<file path="src/rtl/plot_box_seq_pkg.sv">
// Shared types, screen limits and the default track layout for the box plotter.
package plot_pkg;

  localparam int unsigned SCREEN_W = 160;
  localparam int unsigned SCREEN_H = 120;

  typedef logic [2:0] colour_t;

  typedef enum logic [2:0] {IDLE, LOAD, DRAW, NEXT, DONE} plot_state_t;

  typedef struct packed {
    logic       col_sel;  // 0 = left column, 1 = right column
    logic [6:0] y;
  } box_entry_t;

  // Default 33-box layout, ordered top to bottom across both columns.
  function automatic box_entry_t default_box(input int unsigned idx);
    box_entry_t e;
    e = '0;
    case (idx)
      0:  e = {1'b0, 7'd4};
      1:  e = {1'b1, 7'd7};
      2:  e = {1'b1, 7'd10};
      3:  e = {1'b0, 7'd13};
      4:  e = {1'b1, 7'd16};
      5:  e = {1'b0, 7'd19};
      6:  e = {1'b0, 7'd22};
      7:  e = {1'b0, 7'd25};
      8:  e = {1'b1, 7'd28};
      9:  e = {1'b0, 7'd31};
      10: e = {1'b1, 7'd34};
      11: e = {1'b0, 7'd37};
      12: e = {1'b1, 7'd40};
      13: e = {1'b1, 7'd43};
      14: e = {1'b1, 7'd46};
      15: e = {1'b0, 7'd49};
      16: e = {1'b1, 7'd52};
      17: e = {1'b1, 7'd55};
      18: e = {1'b0, 7'd58};
      19: e = {1'b0, 7'd61};
      20: e = {1'b1, 7'd64};
      21: e = {1'b0, 7'd67};
      22: e = {1'b1, 7'd70};
      23: e = {1'b1, 7'd73};
      24: e = {1'b0, 7'd76};
      25: e = {1'b1, 7'd79};
      26: e = {1'b0, 7'd82};
      27: e = {1'b0, 7'd85};
      28: e = {1'b0, 7'd88};
      29: e = {1'b1, 7'd91};
      30: e = {1'b0, 7'd94};
      31: e = {1'b0, 7'd97};
      32: e = {1'b1, 7'd100};
      default: e = '0;
    endcase
    return e;
  endfunction

endpackage

</file>
<file path="src/rtl/plot_box_seq_if.sv">
// Pixel write bus between the box plotter (master) and the VGA adapter (slave).
interface plot_if;
  import plot_pkg::*;

  logic [7:0] x;
  logic [6:0] y;
  colour_t    colour;
  logic       plot;
  logic       plot_ready;

  modport master (output x, y, colour, plot, input plot_ready);
  modport slave  (input x, y, colour, plot, output plot_ready);
endinterface

</file>
<file path="src/rtl/plot_box_seq_rom.sv">
// Synchronous-read box coordinate table holding the default track layout.
module box_coord_rom
  import plot_pkg::*;
#(
  parameter int unsigned NUM_BOXES = 33,
  parameter int unsigned AW        = 6
) (
  input  logic          clk,
  input  logic          resetn,
  input  logic [AW-1:0] addr,
  output box_entry_t    q
);

  always_ff @(posedge clk or negedge resetn) begin
    if (!resetn) begin
      q <= '0;
    end else if (32'(addr) < NUM_BOXES) begin
      q <= default_box(32'(addr));
    end else begin
      q <= '0;
    end
  end

endmodule

</file>
<file path="src/rtl/plot_box_seq.sv">
// Multi-lane box rasteriser feeding the VGA write port over a valid/ready bus.
// Optional PLOT_SKIP_MASK_EN adds a per-box enable mask latched at start.
module plot_box_seq
  import plot_pkg::*;
#(
  parameter int unsigned NUM_BOXES       = 33,
  parameter int unsigned NUM_PLAYERS     = 2,
  parameter int unsigned BOX_W           = 3,
  parameter int unsigned BOX_H           = 3,
  parameter int unsigned X_LEFT          = 38,
  parameter int unsigned X_RIGHT         = 43,
  parameter int unsigned PLAYER_X_STRIDE = 80
) (
  input  logic    clk,
  input  logic    resetn,
  input  logic    start,
  input  logic [((NUM_PLAYERS > 1) ? $clog2(NUM_PLAYERS) : 1)-1:0] player,
  input  colour_t colour_in,
`ifdef PLOT_SKIP_MASK_EN
  input  logic [NUM_BOXES-1:0] box_mask,
`endif
  plot_if.master  pix,
  output logic    busy,
  output logic    done
);

  localparam int unsigned PW  = (NUM_PLAYERS > 1) ? $clog2(NUM_PLAYERS) : 1;
  localparam int unsigned IW  = $clog2(NUM_BOXES + 1);
  localparam int unsigned DXW = (BOX_W > 1) ? $clog2(BOX_W) : 1;
  localparam int unsigned DYW = (BOX_H > 1) ? $clog2(BOX_H) : 1;

  plot_state_t    state;
  logic [PW-1:0]  lane;
  colour_t        col_r;
  logic [IW-1:0]  idx;
  logic [IW-1:0]  rom_addr_c;
  logic [DXW-1:0] dx;
  logic [DXW-1:0] nx_c;
  logic [DYW-1:0] dy;
  logic [DYW-1:0] ny_c;
  box_entry_t     box_q;
  logic [8:0]     px_c;
  logic [8:0]     py_c;
  logic           on_screen_c;
  logic           last_c;
  logic           beat_c;
  logic           idx_last_c;
  logic           draw_box_c;

`ifdef PLOT_SKIP_MASK_EN
  logic [NUM_BOXES-1:0] mask_r;
`endif

  // Look one entry ahead in NEXT so the table word is ready when LOAD starts.
  assign rom_addr_c = (state == NEXT) ? idx + IW'(1) : idx;
  assign idx_last_c = (32'(idx) == NUM_BOXES - 1);
  assign beat_c     = (state == DRAW) && (!pix.plot || pix.plot_ready);

`ifdef PLOT_SKIP_MASK_EN
  assign draw_box_c = mask_r[idx];
`else
  assign draw_box_c = 1'b1;
`endif

  box_coord_rom #(
    .NUM_BOXES (NUM_BOXES),
    .AW        (IW)
  ) u_rom (
    .clk    (clk),
    .resetn (resetn),
    .addr   (rom_addr_c),
    .q      (box_q)
  );

  // Coordinates of the pixel to present next; x steps first, then y.
  always_comb begin
    last_c = (32'(dx) == BOX_W - 1) && (32'(dy) == BOX_H - 1);
    nx_c   = '0;
    ny_c   = '0;
    if (state == DRAW) begin
      if (32'(dx) == BOX_W - 1) begin
        nx_c = '0;
        ny_c = dy + DYW'(1);
      end else begin
        nx_c = dx + DXW'(1);
        ny_c = dy;
      end
    end
    px_c = 9'(box_q.col_sel ? X_RIGHT : X_LEFT)
         + 9'(32'(lane) * PLAYER_X_STRIDE)
         + 9'(nx_c);
    py_c = 9'(box_q.y) + 9'(ny_c);
    on_screen_c = (32'(px_c) < SCREEN_W) && (32'(py_c) < SCREEN_H);
  end

  always_ff @(posedge clk or negedge resetn) begin
    if (!resetn) begin
      state      <= IDLE;
      lane       <= '0;
      col_r      <= '0;
      idx        <= '0;
      dx         <= '0;
      dy         <= '0;
      pix.x      <= '0;
      pix.y      <= '0;
      pix.colour <= '0;
      pix.plot   <= 1'b0;
      busy       <= 1'b0;
      done       <= 1'b0;
`ifdef PLOT_SKIP_MASK_EN
      mask_r     <= '0;
`endif
    end else begin
      done <= 1'b0;
      unique case (state)
        IDLE: begin
          if (start) begin
            lane  <= (32'(player) < NUM_PLAYERS) ? player : '0;
            col_r <= colour_in;
            idx   <= '0;
            busy  <= 1'b1;
`ifdef PLOT_SKIP_MASK_EN
            mask_r <= box_mask;
`endif
            state <= LOAD;
          end
        end
        LOAD: begin
          if (draw_box_c) begin
            dx         <= '0;
            dy         <= '0;
            pix.x      <= px_c[7:0];
            pix.y      <= py_c[6:0];
            pix.colour <= col_r;
            pix.plot   <= on_screen_c;
            state      <= DRAW;
          end else begin
            state <= NEXT;
          end
        end
        DRAW: begin
          // Off-screen pixels have plot low, so their beat retires at once.
          if (beat_c) begin
            if (last_c) begin
              pix.plot <= 1'b0;
              state    <= NEXT;
            end else begin
              dx       <= nx_c;
              dy       <= ny_c;
              pix.x    <= px_c[7:0];
              pix.y    <= py_c[6:0];
              pix.plot <= on_screen_c;
            end
          end
        end
        NEXT: begin
          idx   <= idx + IW'(1);
          done  <= idx_last_c;
          state <= idx_last_c ? DONE : LOAD;
        end
        DONE: begin
          busy  <= 1'b0;
          idx   <= '0;
          state <= IDLE;
        end
        default: state <= IDLE;
      endcase
    end
  end

endmodule

</file>
<file path="src/flat_wrapper.sv">
// flat-port wrapper written by rule: the top's interface ports become plain ports
module plot_box_seq_flat import plot_pkg::*;
#(
  parameter int unsigned NUM_BOXES       = 33,
  parameter int unsigned NUM_PLAYERS     = 2,
  parameter int unsigned BOX_W           = 3,
  parameter int unsigned BOX_H           = 3,
  parameter int unsigned X_LEFT          = 38,
  parameter int unsigned X_RIGHT         = 43,
  parameter int unsigned PLAYER_X_STRIDE = 80
)
  (clk, resetn, start, player, colour_in, busy, done, pix_x, pix_y, pix_colour, pix_plot, pix_plot_ready);
  plot_if pix_i ();
  input  logic clk;
  input  logic resetn;
  input  logic start;
  input  logic [((NUM_PLAYERS > 1) ? $clog2(NUM_PLAYERS) : 1)-1:0] player;
  input  colour_t colour_in;
  output logic busy;
  output logic done;
  output wire logic [$bits(pix_i.x)-1:0] pix_x;
  output wire logic [$bits(pix_i.y)-1:0] pix_y;
  output wire logic [$bits(pix_i.colour)-1:0] pix_colour;
  output wire logic [$bits(pix_i.plot)-1:0] pix_plot;
  input wire logic [$bits(pix_i.plot_ready)-1:0] pix_plot_ready;
  assign pix_x = pix_i.x;
  assign pix_y = pix_i.y;
  assign pix_colour = pix_i.colour;
  assign pix_plot = pix_i.plot;
  assign pix_i.plot_ready = pix_plot_ready;
  plot_box_seq #(.NUM_BOXES(NUM_BOXES), .NUM_PLAYERS(NUM_PLAYERS), .BOX_W(BOX_W), .BOX_H(BOX_H), .X_LEFT(X_LEFT), .X_RIGHT(X_RIGHT), .PLAYER_X_STRIDE(PLAYER_X_STRIDE)) u_core (.clk(clk), .resetn(resetn), .start(start), .player(player), .colour_in(colour_in), .pix(pix_i), .busy(busy), .done(done));
endmodule
</file>
<file path="config.mk">
export PLATFORM = asap7
export DESIGN_NAME = plot_box_seq_flat
export DESIGN_NICKNAME = d
export VERILOG_FILES = /design/src/rtl/plot_box_seq_pkg.sv /design/src/rtl/plot_box_seq_if.sv /design/src/rtl/plot_box_seq_rom.sv /design/src/rtl/plot_box_seq.sv /design/src/flat_wrapper.sv
export SDC_FILE = /design/constraint.sdc
export NUM_CORES = 1
export LEC_CHECK = 0
export BUFFER_PORTS_ARGS = -buffer_cell BUFx4_ASAP7_75t_R
export CELL_PAD_IN_SITES_DETAIL_PLACEMENT = 0
export CELL_PAD_IN_SITES_GLOBAL_PLACEMENT = 1
export CORE_MARGIN = 1
export CORE_UTILIZATION = 43
export CORNER = WC
export CTS_CLUSTER_DIAMETER = 30
export CTS_CLUSTER_SIZE = 20
export DETAILED_ROUTE_END_ITERATION = 7
export GPL_TIMING_DRIVEN = 0
export PLACE_DENSITY_LB_ADDON = 0.12
export SYNTH_ARGS = -nofsm -noshare
export SYNTH_HDL_FRONTEND = slang
export SYNTH_HIERARCHICAL = 1
export SYNTH_MINIMUM_KEEP_SIZE = 0
export SYNTH_SLANG_ARGS = --single-unit
</file>
<file path="constraint.sdc">
# times in ps, capacitances in fF
create_clock -name clk -period 505 [get_ports clk]
set_input_delay 50.5 -clock clk [delete_from_list [all_inputs] [get_ports clk]]
set_output_delay 50.5 -clock clk [all_outputs]
set_load 2 [all_outputs]
</file>
==> results_dict.tcl, run 1 <==
set metrics [dict create \
    slew_headroom_pct 49.04 \
    cts_root_buf "BUFx2" \
    synth-seq-cells 44 \
    worst_pin_slew_ps 163.1 \
    cts_tree "done" \
    fin_ws_ps -37.11 \
    worstSetupPathType "register to register" \
    synth_top_cell_area_share_pct 47.27 \
    grt_pass1_vias 2255 \
    timing.fmax_mhz 1845 \
    avgRoutedWirePerCell_um 1.365 \
    mostFrequentLayoutCells "DFFASRHQNx1, TIEHIx1, INVx1, BUFx2, BUFx4" \
    drt_wl_total_um 572 \
    crit_chain "BUFx3, OR5x1, OR4x1, AND2x4, AND2x4, AO21x1, AO21x1, AO221x1, AO21x2" \
    htree_levels 2 \
    status "complete, but fails checks" \
    p_per_area_mw_per_mm2 9844 \
    fp.dieW_um 11.06 \
    grt_use_total_pct 6.061 \
    cp-startpoint "u_core/state[1]" \
    dr.pass1.iters 3 \
    vdd_drop_max_v 0.002453 \
    rsz0062_at_grt "yes" \
    startpoint_type "register" \
    dieArea_um2 122.3 \
    violations "negative setup slack" \
    drt_iter0_markers 61 \
    routed.top_layer "M5" \
    netlist_instances 255 \
    die-height_um 11.06 \
    crit_path_max_incr_delay_ps 118 \
    yosysSeqAreaShare_pct 47.27 \
    whs_ps 7.326 \
    synth_area_um2 35.28 \
    antenna_cells 0 \
    m3_length_um 296 \
    worst_path_max_delay_cell "DFFASRHQNx1" \
    area_delta_synth_final_pct 26.53 \
    dpl.cell_count 390 \
    avgSynthCellArea_um2 0.1384 \
    path_clk_slew_ps 64 \
    crit_arrival_ps 620 \
    r2r_slack_ps -37 \
    grt_first_pass_wirelength_um 987 \
    finalWeightedCongestion 0.5386 \
    final_cells 419 \
    min_period_over_period_pct 107.3 \
    finalHoldViolations 0 \
    clock-sinks 44 \
    rows 33 \
    fin_skew_ps 10.10 \
    initial_core_util_pct 43.91 \
    core_um2 80.35 \
    wl_m4_um 32 \
    maxCapViolations 0 \
    clock_latency_ps 82 \
    viasPerCell 5.640 \
    drc 0 \
    timing.rr.start "u_core/state[1]" \
    vias 2363 \
    cp-end-kind "register" \
    antenna_left 0 \
    p_leak_nw 486.5 \
    place_ws_ps -62.78 \
    setup-tns-final_ps -105.4 \
    grt_start_max_net_pins 45 \
    nNetsFinal 361 \
    cp_max_fo 7 \
    io_pins 29 \
    wl_m2_um 225 \
    stdcell_area_um2 44.64 \
    cts_buffers 5 \
    path_delay_family "simple AND/OR/NAND/NOR gates" \
    yosys_warnings 34 \
    p_total_uw 439.5 \
    worst-endpoint-required_ps 583 \
    clockBufferDepth 2 \
    period_minus_slack_ps 542.1 \
    multi_input_area_um2 15.32 \
    post-route-util_pct 55.56 \
    grt_remaining_overflow 0 \
    place_area_um2 42.01 \
    synth.distinct_cells 35 \
    ff_latch_area_um2 16.68 \
    hp-class "input pin to asynchronous set/reset pin" \
    synth_area_leaders "DFFASRHQNx1, AO21x1, INVx1" \
    yosysTopAreaCell "DFFASRHQNx1" \
    slew_viol_final 0 \
    cp_num_buf_inv 1 \
    hpwl_um 410.5 \
    drive_gt1_share_pct 39.94 \
    setup_viol 6 \
    nFillCells 455 \
    portBuffers 27 \
]
[path summary, 6_finish.rpt]
check / to / cells past startpoint
max: u_core/u_rom/q[7] / 9
min: u_core/idx[1] / 2
max reg2reg: u_core/u_rom/q[7] / 9
min reg2reg: u_core/pix.x[5] / 1
max in group asynchronous: u_core/pix.y[2] / 2
min in group clk: u_core/idx[4] / 3
[cell usage after synthesis]
cell type / count
AND2x2: 19
AND3x1: 10
AND4x1: 6
AO21x1: 24
AO21x2: 1
AO221x1: 2
AO22x1: 1
AO32x1: 2
AOI211x1: 1
AOI21x1: 3
BUFx12f: 1
BUFx2: 9
BUFx3: 2
BUFx6f: 1
DFFASRHQNx1: 44
FAx1: 1
INVx1: 43
INVx2: 2
INVx4: 1
INVx8: 1
NAND2x1: 14
NOR2x1: 11
OA211x2: 3
OA21x2: 17
OAI21x1: 4
OAI22x1: 1
OR2x2: 8
OR3x1: 6
OR4x1: 1
OR5x1: 1
TIEHIx1: 2
TIELOx1: 1
XNOR2x1: 1
XNOR2x2: 6
XOR2x2: 5
[cell families (layout without fill, tap and decap cells)]
| kind of cell | Yosys count | after routing | synth area share (%) |
|---|---|---|---|
| DFF | 44 | 44 | 47.27 |
| buffers and inverters | 60 | 116 | 9.835 |
| and+or+nand+nor | 76 | 76 | 19.21 |
| adders and majority gates | 1 | 1 | 0.5785 |
| AOI/OAI and AO/OA | 59 | 59 | 17.23 |
| other | 3 | 45 | 0.3719 |
| xor gates and xnor gates | 12 | 12 | 5.496 |
[state kept, by name, summed over array words and instances, names as in the netlist]
register	count
u_core/lane	1
u_core/pix.y	7
u_core/col_r	3
u_core/pix.colour	3
u_core/dy	2
u_core/idx	6
u_core/busy	1
u_core/pix.plot	1
u_core/u_rom/q	8
u_core/dx	2
u_core/state	3
u_core/done	1
u_core/pix.x	6
[where the power goes]
part / leakage, nW / switching (mW) / internal [mW] / total (mW)
sequential: 102 / 0.0175 / 0.119 / 0.137
clock: 10.4 / 0.0254 / 0.0155 / 0.0409
combinational: 375 / 0.120 / 0.141 / 0.262
total: 487 / 0.163 / 0.276 / 0.439
[area by class of cell]
cell class,instances,area share (%)
well taps,66,4.311
inverters,47,5.127
multi-input cells,148,34.32
clock inverters,1,0.1960
flip-flops and latches,44,37.36
plain buffers,10,2.253
clock buffers,7,1.372
tie cells,45,4.409
repair buffers,51,10.65
[what timing repair did]
| action | CTS | global route |
|---|---|---|
| setup buffers | 14 | 5 |
| cloned | 0 | 0 |
| hold buffers | 5 | 0 |
| endpoints found under the hold margin | 48 | 0 |
| endpoints found under the setup margin | 8 | 10 |
| resized for setup | 5 | 7 |
| pin swaps | 9 | 12 |
[routing by layer]
layer	vias up	GRT usage (%)
M1	953	-
M2	1308	12.89
M3	79	12.99
M4	23	1.840
M5	0	1.775
M6	0	0
M7	-	0
Note: power is estimated with default switching activity, not from simulation.
==> inputs of run 2 (changes only) <==
- CORE_MARGIN: 1 -> not set
- CORE_UTILIZATION: 43 -> 45
- clock period: 505 -> 690 ps (I/O delays scaled with it)
==> results_dict.tcl, run 2 (synthesis results as in run 1) <==
set metrics [dict create \
    hp-class "input pin to asynchronous set/reset pin" \
    postCtsSetupBuffers 0 \
    fp.dieW_um 10.85 \
    crit_arrival_ps 653 \
    antenna_cells 0 \
    maxCapViolations 0 \
    drive_gt1_share_pct 33.23 \
    clock-sinks 44 \
    htree_levels 2 \
    drt_wl_total_um 540 \
    area_delta_synth_final_pct 20.12 \
    p_per_area_mw_per_mm2 7353 \
    multi_input_area_um2 15.00 \
    p_total_uw 311.6 \
    mostFrequentLayoutCells "DFFASRHQNx1, TIEHIx1, INVx1, BUFx4, AO21x1" \
    post-route-util_pct 55.73 \
    clock_latency_ps 81 \
    grt_pass1_vias 2082 \
    worst_pin_slew_ps 166.6 \
    p_leak_nw 433.6 \
    period_minus_slack_ps 599.3 \
    crit_top_cell "AND3x1" \
    ff_latch_area_um2 16.68 \
    slew_headroom_pct 47.94 \
    die-height_um 10.85 \
    path_delay_family "simple AND/OR/NAND/NOR gates" \
    hpwl_um 408.2 \
    largest_registers "u_core/u_rom/q: 8 flops, u_core/pix.y: 7 flops" \
    rsz0062_at_grt "no" \
    io_pins 29 \
    crit_chain "BUFx2, NOR2x1, AND3x1, NAND2x1, FAx1, AND3x1, AND3x1, XOR2x2, OR2x2, OA21x2" \
    hold_buffers 0 \
    avgRoutedWirePerCell_um 1.367 \
    grt_use_total_pct 5.786 \
    setup-tns-final_ps 0 \
    antenna_left 0 \
    cts_buffers 5 \
    status "completed" \
    rows 32 \
    worst_path_max_delay_cell "DFFASRHQNx1" \
    grt_start_max_net_pins 45 \
    path_clk_slew_ps 61 \
    startpoint_type "register" \
    timing.fmax_mhz 1669 \
    drc 0 \
    regMostFlops "u_core/u_rom/q" \
    grt_first_pass_wirelength_um 915 \
    min_period_over_period_pct 86.86 \
    setup_viol 0 \
    portBuffers 27 \
    whs_ps 2.108 \
    post_cts_resized 0 \
    finalHoldViolations 0 \
    viasPerCell 5.916 \
    cts_tree "done" \
    largest_register_ffs 8 \
    nFillCells 433 \
    initial_core_util_pct 46.40 \
    crit_path_max_incr_delay_ps 116 \
    dr.pass1.iters 2 \
    slew_viol_final 0 \
    grt_remaining_overflow 0 \
    nNetsFinal 340 \
    vias 2337 \
    cp-end-kind "register" \
    cp_num_buf_inv 1 \
    worst-endpoint-required_ps 744 \
    cp_max_fo 10 \
    cts_root_buf "BUFx2" \
    core_um2 76.05 \
    worstSetupPathType "register to register" \
    finalWeightedCongestion 0.5231 \
    dieArea_um2 117.8 \
    vdd_drop_max_v 0.001577 \
    fin_skew_ps 11.20 \
    clockBufferDepth 2 \
    drt_iter0_markers 42 \
]
-- run 2: cell count changes in the layout (fill, tap and decap cells not counted), sizes merged --
cell / delta
INV: -1
BUF: -21
-- run 2: routing by layer --
| layer | vias to the layer above | part of all wire (%) | track usage, % | routed length [um] |
|---|---|---|---|---|
| M7 | - | 0 | 0 | 0 |
| M6 | 0 | 0 | 0 | 0 |
| M5 | 0 | 3.1 | 1.840 | 17 |
| M4 | 22 | 5.9 | 1.571 | 32 |
| M3 | 111 | 53 | 11.99 | 284 |
| M2 | 1294 | 38 | 12.78 | 206 |
| M1 | 910 | - | - | - |
-- run 2: worst paths after layout --
check	from	slack, ps	depth (start not counted)	end
worst max-delay path	u_core/state[1]	91	10	u_core/pix.y[6]
worst min-delay path	resetn	2	1	u_core/idx[1]
worst max register to register	u_core/state[1]	91	10	u_core/pix.y[6]
worst min register to register	u_core/pix.x[5]	80	1	u_core/pix.x[5]
max in group asynchronous	resetn	629	1	u_core/pix.y[3]
min in group clk	colour_in[1]	18	2	u_core/col_r[1]
-- run 2: layout make-up --
class / count / area share (%)
Buffer: 13 / 2.924
Clock buffer: 7 / 1.514
Inverter: 47 / 5.263
Multi-Input combinational cell: 148 / 35.40
Sequential cell: 44 / 39.35
Tap cell: 64 / 4.403
Tie cell: 45 / 4.644
Timing Repair Buffer: 27 / 6.502
-- run 2: stage by stage --
| stage | std cells | instance area [um^2] | worst slack, ps |
|---|---|---|---|
| 5_1_grt | 395 | 42.38 | 72.26 |
| 3_5_place_dp | 388 | 41.74 | 102.6 |
| 2_1_floorplan | 297 | 37.12 | 144.9 |
| 4_1_cts | 395 | 42.38 | 88.43 |
| 3_3_place_gp | 388 | 41.74 | 100.4 |
| 6_report | 395 | 42.38 | 90.70 |
-- run 2: report_power, final --
group          total, mW  switching [mW]  internal, mW
Clock             0.0292          0.0175        0.0117
Combinational      0.181          0.0836        0.0974
Sequential         0.101          0.0136        0.0873
-- run 2: worst register-to-register path, stage delays in order, from the launching register on --
cell and delay (ps):
DFFASRHQNx1 116, BUFx2 59, NOR2x1 49, AND3x1 64
NAND2x1 24, FAx1 54, AND3x1 68, AND3x1 45
XOR2x2 35, OR2x2 27, OA21x2 31
